File: config.mk
export PLATFORM = ihp-sg13g2
export DESIGN_NAME = ece453_bus_arbiter
export DESIGN_NICKNAME = d
export VERILOG_FILES = /design/src/rtl/ece453_bus_arbiter.sv
export SDC_FILE = /design/constraint.sdc
export NUM_CORES = 1
export LEC_CHECK = 0
export BUFFER_PORTS_ARGS = -buffer_cell sg13g2_buf_2
export CORE_AREA = 25 25 143 146
export CTS_CLUSTER_SIZE = 7
export DETAILED_ROUTE_END_ITERATION = 16
export DIE_AREA = 0 0 168 171
export PLACE_DENSITY = 0.77
export REMOVE_ABC_BUFFERS = 1
export SYNTH_ARGS = -nofsm -noshare
export SYNTH_HDL_FRONTEND = slang
export SYNTH_SLANG_ARGS = --single-unit
File: constraint.sdc
create_clock -name clk -period 1.2 [get_ports clk]
set_input_delay 0.18 -clock clk [delete_from_list [all_inputs] [get_ports clk]]
set_output_delay 0.18 -clock clk [all_outputs]
set_load 0.05 [all_outputs]
File: src/rtl/ece453_bus_arbiter.sv
// ece453_bus_arbiter: round-robin arbiter sharing the register-bank Avalon-MM slave; define ECE453_ARB_LOCK_EN to let an owner keep the bus via req_lock
module ece453_bus_arbiter #(
  parameter int NUM_REQ = 4,
  parameter int IDX_W = $clog2(NUM_REQ)
) (
  input  logic                  clk,
  input  logic                  reset,
  input  logic [NUM_REQ-1:0]    req,
  input  logic [NUM_REQ-1:0]    req_read,
  input  logic [NUM_REQ-1:0]    req_write,
  input  logic [5*NUM_REQ-1:0]  req_address,
  input  logic [32*NUM_REQ-1:0] req_writedata,
  input  logic [4*NUM_REQ-1:0]  req_byteenable,
  input  logic [NUM_REQ-1:0]    req_lock,
  output logic [NUM_REQ-1:0]    gnt,
  output logic [NUM_REQ-1:0]    ack,
  output logic [31:0]           rd_data,
  output logic [4:0]            slave_address,
  output logic                  slave_read,
  output logic                  slave_write,
  output logic [31:0]           slave_writedata,
  output logic [3:0]            slave_byteenable,
  input  logic [31:0]           slave_readdata
);
  typedef enum logic [1:0] {IDLE, ISSUE, ACK} state_t;
  state_t state, state_nx;
  logic [IDX_W-1:0] owner, owner_nx, rr_ptr, winner, ptr_inc;
  logic [IDX_W:0] pos;
  logic [NUM_REQ-1:0] rot;
  logic lock_r, hold, issue, acking;
  // rotate req so bit k is requester rr_ptr+k; walking down leaves the nearest one as winner
  always_comb begin
    rot = NUM_REQ'({req, req} >> rr_ptr);
    winner = rr_ptr;
    pos = '0;
    for (int k = NUM_REQ - 1; k >= 0; k--) begin
      pos = {1'b0, rr_ptr} + (IDX_W+1)'(k);
      if (rot[k]) winner = IDX_W'(pos >= (IDX_W+1)'(NUM_REQ) ? pos - (IDX_W+1)'(NUM_REQ) : pos);
    end
  end
`ifdef ECE453_ARB_LOCK_EN
  assign hold = lock_r & req[owner];
  // lock is sampled with the command and lapses as soon as the owner stops requesting
  always_ff @(posedge clk)
    if (reset) lock_r <= 1'b0;
    else if (state == ISSUE) lock_r <= req_lock[owner];
    else if (state == IDLE && !hold) lock_r <= 1'b0;
`else
  logic unused_lock;
  assign unused_lock = ^req_lock;
  assign lock_r = 1'b0;
  assign hold = 1'b0;
`endif
  // next state and owner; a held lock re-grants the current owner ahead of the scan
  always_comb begin
    state_nx = state == IDLE ? (|req ? ISSUE : IDLE) : (state == ISSUE ? ACK : IDLE);
    owner_nx = (state == IDLE && |req && !hold) ? winner : owner;
  end
  assign ptr_inc = owner == IDX_W'(NUM_REQ - 1) ? '0 : owner + 1'b1;
  // state, owner, round-robin pointer and read-data capture
  always_ff @(posedge clk)
    if (reset) begin
      state <= IDLE;
      owner <= '0;
      rr_ptr <= '0;
      rd_data <= '0;
    end else begin
      state <= state_nx;
      owner <= owner_nx;
      if (state == ISSUE) rd_data <= slave_readdata;
      if (state == ACK && !lock_r) rr_ptr <= ptr_inc;
    end
  assign issue = state == ISSUE && !reset;
  assign acking = state == ACK && !reset;
  assign gnt = issue ? NUM_REQ'(1) << owner : '0;
  assign ack = acking ? NUM_REQ'(1) << owner : '0;
  assign slave_write = issue & req_write[owner];
  assign slave_read = issue & req_read[owner] & ~req_write[owner];
  assign slave_address = issue ? req_address[5*owner +: 5] : '0;
  assign slave_writedata = issue ? req_writedata[32*owner +: 32] : '0;
  assign slave_byteenable = issue ? req_byteenable[4*owner +: 4] : '0;
endmodule

# After elaboration in Yosys (flattened, before gate mapping)
# Index checks and enable logic that the tools add are counted.
# word_totals
ff_bits	38
input_bits	214
out_inout_bits	83
wordCells	57
# classes
add_sub_neg	8
mul	1
order_cmp	5
n_eq_ne	3
shifts	5
mux	21
bitwise	4
n_reduce_logical	6
# ops
cell	n
$shiftx 128x8->32	1
$mux 32	1
$mux 2	11
$shiftx 20x6->5	1
$shiftx 16x5->4	1
$mux 4	3
$ge 3x3->1 const B	3
$shr 8x2->4	1
$sub 2x1->2 const B	4
$add 2x2->3 const B	2
$mul 3x2->5 const A	1
$mux 5	1
$bmux 1 s2	2
$eq 2x2->1 const B	2
$reduce_or 4->1	1
$shl 1x2->4 const A	1
$add 2x1->3 const B	1
$and 1x1->1	3
$ge 2x3->1 const B	1
$logic_and 1x1->1	3
$lt 2x3->1 const B	1
$mux 1	3
$add 2x1->2 const B	1
$eq 2x1->1 const B	1
other kinds (3)	3

# Longest topological paths before layout
# Gate-level depths: netlist of run 1.
# depth
depth_word	7
ltp_mapped	7
mapped_depth_nobuf	4

# Least setup slack after synthesis of run 1
# Ideal clock, no wire load.
# synth_path
path_type	register to output
startpoint	reg state[1]
endpoint	out gnt[0]
t_arrival_ps	1198
required_time_ps	1020
slack_ps	-178
path_stages_with_launch	6
path_buffers	3
cell_sequence	dfrbpq_1 > buf_8 > nand2b_2 > buf_8 > buf_2 > nor4_1
# synth_via
elab_chain_len	3
# synth_lines
element	line_no	text
from (decl)	26	state_t state, state_nx;
from (signal assigned)	68	state <= state_nx;
$eq 2x1->1	73	assign issue = state == ISSUE && !reset;
$logic_and 1x1->1	73	
$mux 4	75	assign gnt = issue ? NUM_REQ'(1) << owner : '0;
to (decl)	15	output logic [NUM_REQ-1:0] gnt,
# Every way passes these cells.

# Worst setup path after layout of run 1
# layout_path
startpoint	reg owner[0]
endpoint	out slave_writedata[12]
# layout_via
elab_chain_len	2
# layout_lines
element	line_no	text
from (decl)	27	logic [IDX_W-1:0] owner, owner_nx, rr_ptr, winner, ptr_inc;
from (signal assigned)	69	owner <= owner_nx;
$shiftx 128x8->32	80	assign slave_writedata = issue ? req_writedata[32*owner +: 32] : '0;
$mux 32	80	
to (decl)	21	output logic [31:0] slave_writedata,
# Every way passes these cells.

==> results of run 1 <==
## stage by stage
stage	hold slack, ns	worst slack [ns]
after floorplan	0.2327	-1.217
after global placement	0.2864	0.1026
after detailed placement	0.2911	0.02224
after CTS	0.1129	-0.07348
after global routing	0.09972	-0.1590
final	0.1200	-0.1016
## power by group through the flow
stage | clock network (mW) | registers, mW | logic [mW]
after CTS | 0.587 | 1.85 | 1.45
after floorplan | 0 | 2.05 | 0.650
after detailed placement | 0 | 1.87 | 1.31
after global routing | 0.646 | 1.86 | 1.69
after global placement | 0 | 1.87 | 1.28
final | 0.568 | 1.86 | 1.63
## critical path, cell delays in order, from the launching register on
cell,delay (ns)
dfrbpq_2,0.23
buf_16,0.11
buf_16,0.09
mux4_1,0.26
and2_1,0.11
buf_8,0.09
## logic make-up after synthesis
family | after synthesis | share of synthesized area [%]
AND/OR/NAND/NOR | 140 | 20.49
multiplexers | 43 | 28.96
AO/OA/AOI/OAI | 42 | 6.959
flip-flops | 38 | 32.91
buffers and inverters | 35 | 10.55
other | 1 | 0.1283
## registers in the layout, summed over array words and instances, names as in the netlist
| register | cells |
|---|---|
| owner | 2 |
| rd_data | 32 |
| rr_ptr | 2 |
| state | 2 |
## per-layer routing
layer / global-route usage [%] / share of wire [%] / routed length (um)
Metal5: 0.2324 / 0.60 / 175
Metal4: 0.2702 / 6.3 / 1832
Metal3: 22.40 / 52 / 15170
Metal2: 25.97 / 41 / 12080
## cell type report
type / instances / area [um^2] / area share (%)
clock buffer: 9 / 130.6 / 1.316
timing repair buffer: 349 / 4340 / 43.73
multi-input combinational: 225 / 3284 / 33.09
clock inverter: 2 / 10.89 / 0.1097
sequential: 38 / 1867 / 18.81
inverter: 3 / 16.33 / 0.1645
tie: 38 / 275.8 / 2.779
## timing repair
action / in CTS / in global routing
endpoints found under the setup margin: 51 / 59
setup buffers: 1 / 9
resized for setup: 97 / 74
pin swaps: 12 / 24
## path summary, 6_finish.rpt
path | to | from | slack [ns]
worst max-delay path | slave_writedata[12] | owner[0]$_SDFFE_PP0P_ | -0.10
worst min register to register | rd_data[9]$_SDFFE_PP0P_ | rd_data[9]$_SDFFE_PP0P_ | 0.30
worst max register to register | rd_data[22]$_SDFFE_PP0P_ | state[1]$_SDFF_PP0_ | 0.11
worst min-delay path | rd_data[2]$_SDFFE_PP0P_ | slave_readdata[2] | 0.12
## synthesized netlist by cell type (all sizes together)
library cell  count  area (um^2)
nor3              7        63.50
nand3b            1        12.70
nor2b             2        18.14
mux4             43         1638
nor4              2        21.77
buf              32        580.6
or3               1        12.70
a221oi            2        29.03
a22oi             1        10.85
nand2            66        479.0
a21oi            36        326.6
nand2b            6        59.88
and2             42        381.0
dfrbpq           38         1862
and4              1        14.52
inv               3        16.33
and3              1        12.70
tiehi             1        7.258
o21ai             3        27.22
nor2             11        83.46
==> results.cfg, run 1 <==
[run_status]
outcome = finished, violations left
violations = negative setup slack

[sta]
postLayoutSetupSlackWorst_ns = -0.1016
slew_headroom_pct = 91.11
period_share_pct = 108.5
setup_viol = 45
fmax_mhz = 768.3
finClkSkew_ns = 0.003665
slew_viol_final = 0
hold_viol_final = 0
drv_fanout = 0
rsz0062_at_grt = true
min_period_ns = 1.302
tightest_slew_ns = 0.2229
tns_ns = -1.969

[clocking]
path_clk_slew_ns = 0.04
cts_buffers = 9
cts_buffer_depth = 2
clkLatencyLatePin_ns = 0.22
cts_tree = done
h-tree-depth = 3
cts_sinks = 38
cts_hold_buf = 0
root_buffer = buf_4

[power]
p_leak_nw = 354.4
switching_share_pct = 26.82
p_per_area_nw_per_um2 = 408.2
pwr-share-seq_pct = 45.8
ir_drop_v = 0.003629
pwr-share-comb_pct = 40.2
switching_power_mw = 1.086
p_clk_share_pct = 14.0
intPower_mw = 2.964
finalPower_mw = 4.051

[placed_design]
place_inst = 644
dp_hpwl_um = 22170
placed_area_um2 = 8497
port-buffer-count = 292
routabilityCongestion = 0.7716

[detailed_routing]
post-route-drc-count = 0
via_per_inst = 6.006
drtIter0Drc = 286
wl_per_cell_um = 44.07
dr_total_vias = 3988
drt_wl_total_um = 29260
ant_nets = 0
drt-pass1-iter-count = 4

[global_route]
grt_max_degree = 9
grt.overflow.total = 0
grt_pass1_wl_um = 36080
grt_antenna_before_repair = 0
gr-usage-all-layers_pct = 12.14
grt_pass1_vias = 3810

[finish]
syn_to_final_growth_pct = 75.43
postLayoutCellArea_um2 = 9925
layoutNonFillerInstCount = 664
layout-drive-gt1-share_pct = 55.27
antenna_cells = 0
final_util_pct = 72.32
filler_cell_count = 582
final_common_cell = buf_2
nets = 878
final_cell_mix = 254 x buf_2, 64 x nand2_1, 56 x buf_8

[logic_synthesis]
ys_seq_area_share_pct = 32.91
syn_inst = 299
ys_seq_elements = 38
yosys_warnings = 1
syn-cell-area_um2 = 5657
synth.avg_cell_area_um2 = 18.92
synth.distinct_cells = 26

[critical_path]
required_ns = 1.02
crit_fanout = 8
startpoint_type = flop
path_class = flop to output port
rr_worst_depth = 6
endpoint_kind = output port
arrival_ns = 1.12

[die]
placementRows = 31
floorplan.io_pins = 297
die_w_um = 168
coreArea_um2 = 13720
initial_utilization_pct = 41.22
n_tap_cell = 0
fp.dieArea_um2 = 28730
die_h_um = 171

[flow_run]
cap_violations = 0

[worst_hold_path]
hold_depth = 3
min_path_type = input port to flop
Note: power is estimated with default switching activity, not from simulation.
==> run 2, diff against run 1 <==
--- a/config.mk
+++ b/config.mk
@@ -6,11 +6,11 @@
 export NUM_CORES = 1
 export LEC_CHECK = 0
 export BUFFER_PORTS_ARGS = -buffer_cell sg13g2_buf_2
-export CORE_AREA = 25 25 143 146
+export CORE_AREA = 25 25 121 172
 export CTS_CLUSTER_SIZE = 7
 export DETAILED_ROUTE_END_ITERATION = 16
-export DIE_AREA = 0 0 168 171
-export PLACE_DENSITY = 0.77
+export DIE_AREA = 0 0 146 197
+export PLACE_DENSITY = 0.78
 export REMOVE_ABC_BUFFERS = 1
 export SYNTH_ARGS = -nofsm -noshare
 export SYNTH_HDL_FRONTEND = slang
==> results.cfg, run 2 (synthesis results as in run 1) <==
[finish]
filler_cell_count = 610
largest_reg_flops = 32
final_common_cell = buf_2
regMostFlops = rd_data
nets = 879
antenna_cells = 0
final_cell_mix = 265 x buf_2, 65 x nand2_1, 51 x buf_8
layout-drive-gt1-share_pct = 53.08
syn_to_final_growth_pct = 69.05
postLayoutCellArea_um2 = 9564

[critical_path]
cp_slowest_cell = dfrbpq_1
path_class = flop to output port
max_stage_delay_ns = 0.18
endpoint_kind = output port
crit_fanout = 7
arrival_ns = 1.05
startpoint_type = flop
crit_top_cell = buf_2
cp_cell_sequence = nand2b_2, nor2_2, buf_2, and3_1, buf_2
required_ns = 1.02

[die]
placementRows = 38
fp.dieArea_um2 = 28760
floorplan.io_pins = 297
die_h_um = 197
coreArea_um2 = 13720
initial_utilization_pct = 41.23
n_tap_cell = 0
die_w_um = 146

[clocking]
cts_buffer_depth = 2
cts_tree = done
clkLatencyLatePin_ns = 0.17
cts_sinks = 38
path_clk_slew_ns = 0.03
h-tree-depth = 3
cts_buffers = 9
root_buffer = buf_8

[worst_hold_path]
min_path_type = input port to flop

[run_status]
outcome = finished, violations left
violations = negative setup slack

[global_route]
grt_antenna_before_repair = 0
grt.overflow.total = 0
gr-usage-all-layers_pct = 11.34
grt_pass1_wl_um = 34110
grt_max_degree = 9
grt_pass1_vias = 3746

[sta]
period_share_pct = 102.6
tightest_slew_ns = 0.2023
rsz0062_at_grt = true
drv_fanout = 0
slew_headroom_pct = 91.93
min_period_ns = 1.231
finClkSkew_ns = 0.002730
postLayoutSetupSlackWorst_ns = -0.03086
hold_viol_final = 0
setup_viol = 6
slew_viol_final = 0
fmax_mhz = 812.4

[detailed_routing]
drt-pass1-iter-count = 4
dr_wl_metal4_um = 924
wl_per_cell_um = 38.32
metal2Wirelength_um = 11670
drt_wl_total_um = 25480
post-route-drc-count = 0
dr_total_vias = 3805
wl_metal3_um = 12870
ant_nets = 0
drtIter0Drc = 257
via_per_inst = 5.722

[power]
p_leak_nw = 364.0
finalPower_mw = 4.268
p_per_area_nw_per_um2 = 446.3
ir_drop_v = 0.005608

[placed_design]
port-buffer-count = 292
dp_hpwl_um = 20720
placed_area_um2 = 8560
routabilityCongestion = 0.6910

[flow_run]
cap_violations = 0
## run 2: cell types whose count changed in the layout (fill, tap and decap cells not counted), moves of 3 or more
cell and change:
buf_16 -6, buf_1 +3, nor2_1 +3, nor3_1 +3, nor2_2 -3, buf_8 -5
buf_2 +11, nor3_2 -3
## run 2: layer usage
metal / up-vias / GRT usage, % / part of all wire [%]
Metal1: 1835 / - / -
Metal4: 2 / 0.1273 / 3.6
Metal5: - / 0 / 0.059
Metal3: 140 / 19.65 / 51
Metal2: 1828 / 26.26 / 46
## run 2: what timing repair did
item,CTS,global route
resized for setup,88,27
pin swaps,4,2
hold buffers,0,0
setup buffers,3,3
endpoints found under the hold margin,0,0
endpoints found under the setup margin,43,51
## run 2: where the power goes
part	total (mW)	switching, mW	internal [mW]
logic	1.53	0.728	0.798
registers	1.86	0.0324	1.83
clock network	0.882	0.328	0.554
## run 2: worst paths after layout
check / to / slack (ns) / cells past startpoint / from
min reg2reg: rd_data[11]$_SDFFE_PP0P_ / 0.29 / 2 / rd_data[11]$_SDFFE_PP0P_
min: rd_data[27]$_SDFFE_PP0P_ / 0.18 / 3 / slave_readdata[27]
max: gnt[3] / -0.03 / 5 / state[1]$_SDFF_PP0_
max reg2reg: rd_data[26]$_SDFFE_PP0P_ / 0.08 / 7 / state[1]$_SDFF_PP0_
## run 2: critical path, delay by kind of cell (launching register included)
family                 cells  cell delay, ns
and+or+nand+nor            3            0.39
buffers and inverters      2            0.31
DFF                        1            0.18
## run 2: per-stage QoR
| step | setup WS [ns] | hold WS [ns] | std cells | setup TNS [ns] | utilization (%) |
|---|---|---|---|---|---|
| after floorplan | -1.217 | 0.2327 | 304 | -55.53 | - |
| after global placement | 0.09194 | 0.2850 | 648 | 0 | 62.39 |
| after detailed placement | 0.07048 | 0.2897 | 648 | 0 | 62.39 |
| after CTS | -0.01744 | 0.1690 | 662 | -0.1236 | 68.14 |
| after global routing | -0.1065 | 0.1583 | 665 | -2.969 | 69.70 |
| final | -0.03086 | 0.1801 | 665 | -0.07561 | 69.70 |
## run 2: cell type report
type,count,area [um^2],share of cell area [%]
clock inverters,2,10.89,0.1138
repair buffers,350,3961,41.42
clock buffers,9,212.3,2.220
inverters,3,16.33,0.1707
flip-flops and latches,38,1865,19.50
tie cells,38,275.8,2.884
multi-input cells,225,3222,33.69
==> run 3, diff against run 2 <==
--- a/config.mk
+++ b/config.mk
@@ -10,7 +10,7 @@
 export CTS_CLUSTER_SIZE = 7
 export DETAILED_ROUTE_END_ITERATION = 16
 export DIE_AREA = 0 0 146 197
-export PLACE_DENSITY = 0.78
+export PLACE_DENSITY = 0.87
 export REMOVE_ABC_BUFFERS = 1
 export SYNTH_ARGS = -nofsm -noshare
 export SYNTH_HDL_FRONTEND = slang
==> results.cfg, run 3 (synthesis results as in run 1) <==
[sta]
setup_viol = 42
slew_headroom_pct = 89.45
rsz0062_at_grt = true
hold_viol_final = 0
tns_ns = -1.049
min_period_ns = 1.262
postLayoutSetupSlackWorst_ns = -0.06185
period_share_pct = 105.2
fmax_mhz = 792.5
drv_fanout = 0
whs_ns = 0.1775
tightest_slew_ns = 0.2646
slew_viol_final = 0
finClkSkew_ns = 0.003257

[power]
ir_drop_v = 0.02769
p_per_area_nw_per_um2 = 439.2
p_leak_nw = 352.2

[critical_path]
startpoint_type = flop
arrival_ns = 1.08
endpoint_kind = output port
path_class = flop to output port
required_ns = 1.02
crit_fanout = 5

[flow_run]
cap_violations = 0

[run_status]
violations = negative setup slack
outcome = finished, violations left

[die]
fp.dieArea_um2 = 28760
coreArea_um2 = 13720
initial_utilization_pct = 41.23
placementRows = 38
die_w_um = 146
n_tap_cell = 0
die_h_um = 197
floorplan.io_pins = 297

[placed_design]
routabilityCongestion = 0.7462
port-buffer-count = 292
dp_hpwl_um = 22730
placed_area_um2 = 8564

[clocking]
cts_buffer_depth = 2
cts_buffers = 9
cts_hold_buf = 0
clkLatencyLatePin_ns = 0.17
cts_sinks = 38
cts_tree = done
path_clk_slew_ns = 0.03
h-tree-depth = 3
root_buffer = buf_8

[detailed_routing]
wl_per_cell_um = 47.32
drt_wl_total_um = 32130
via_per_inst = 6.455
post-route-drc-count = 0
dr_total_vias = 4383
drtIter0Drc = 488
ant_nets = 0
drt-pass1-iter-count = 5

[global_route]
grt_antenna_before_repair = 0
grt.overflow.total = 0
gr-usage-all-layers_pct = 13.06
grt_pass1_wl_um = 38670
grt_pass1_vias = 4021
grt_max_degree = 9

[finish]
largest_reg_flops = 32
regMostFlops = rd_data
layout-drive-gt1-share_pct = 54.79
final_util_pct = 74.95
syn_to_final_growth_pct = 81.78
final_cell_mix = 253 x buf_2, 73 x buf_8, 64 x nand2_1
antenna_cells = 0
final_common_cell = buf_2
postLayoutCellArea_um2 = 10280
nets = 893

[worst_hold_path]
min_path_type = input port to flop
run 3: cell count changes in the layout (fill, tap and decap cells not counted), sizes merged:
cell | before | now
buf | 359 | 373
run 3: path summary, 6_finish.rpt:
kind | startpoint | end | slack [ns] | cells past startpoint
setup / recovery | state[1]$_SDFF_PP0_ | gnt[3] | -0.06 | 7
hold / removal | slave_readdata[9] | rd_data[9]$_SDFFE_PP0P_ | 0.18 | 3
setup reg to reg | state[1]$_SDFF_PP0_ | rd_data[6]$_SDFFE_PP0P_ | 0.05 | 7
hold reg to reg | rd_data[7]$_SDFFE_PP0P_ | rd_data[7]$_SDFFE_PP0P_ | 0.30 | 2
run 3: layout make-up:
| class | instances | area [um^2] |
|---|---|---|
| repair buffers | 364 | 4639 |
| fillers | 504 | 3436 |
| multi-input cells | 225 | 3264 |
| flip-flops and latches | 38 | 1865 |
| tie cells | 38 | 275.8 |
| clock buffers | 9 | 212.3 |
| inverters | 3 | 16.33 |
| clock inverters | 2 | 10.89 |
run 3: power by group:
part	total, mW	internal, mW	switching [mW]
clock network	0.901	0.555	0.346
logic	1.75	0.928	0.823
registers	1.86	1.83	0.0368
run 3: what timing repair did:
item / CTS / global route
endpoints found under the setup margin: 49 / 51
setup buffers: 13 / 10
hold endpoints to repair: 0 / 0
gates resized for setup: 94 / 76
pin swaps: 3 / 17
run 3: through the flow:
stage / worst slack (ns) / power [mW] / std cells
global route: -0.1107 / 4.637 / 679
detailed placement: 0.01374 / 3.219 / 645
floorplan: -1.217 / 2.701 / 304
CTS: -0.01258 / 4.243 / 669
global placement: 0.06941 / 3.170 / 645
finish: -0.06185 / 4.516 / 679
run 3: per-layer routing:
metal   vias up  GRT usage [%]  wire length [um]
Metal5        -         0.2103               366
Metal4       31          1.162              2743
Metal3      375          22.52             15720
Metal2     2110          29.09             13300
Metal1     1867              -                 -
run 3: worst max-delay path: stages, from the launching register on:
cell      delay [ns]
dfrbpq_1        0.18
nand2b_2        0.14
nor2_2          0.09
buf_8           0.11
buf_16          0.08
buf_8           0.07
and3_1          0.14
buf_8           0.10
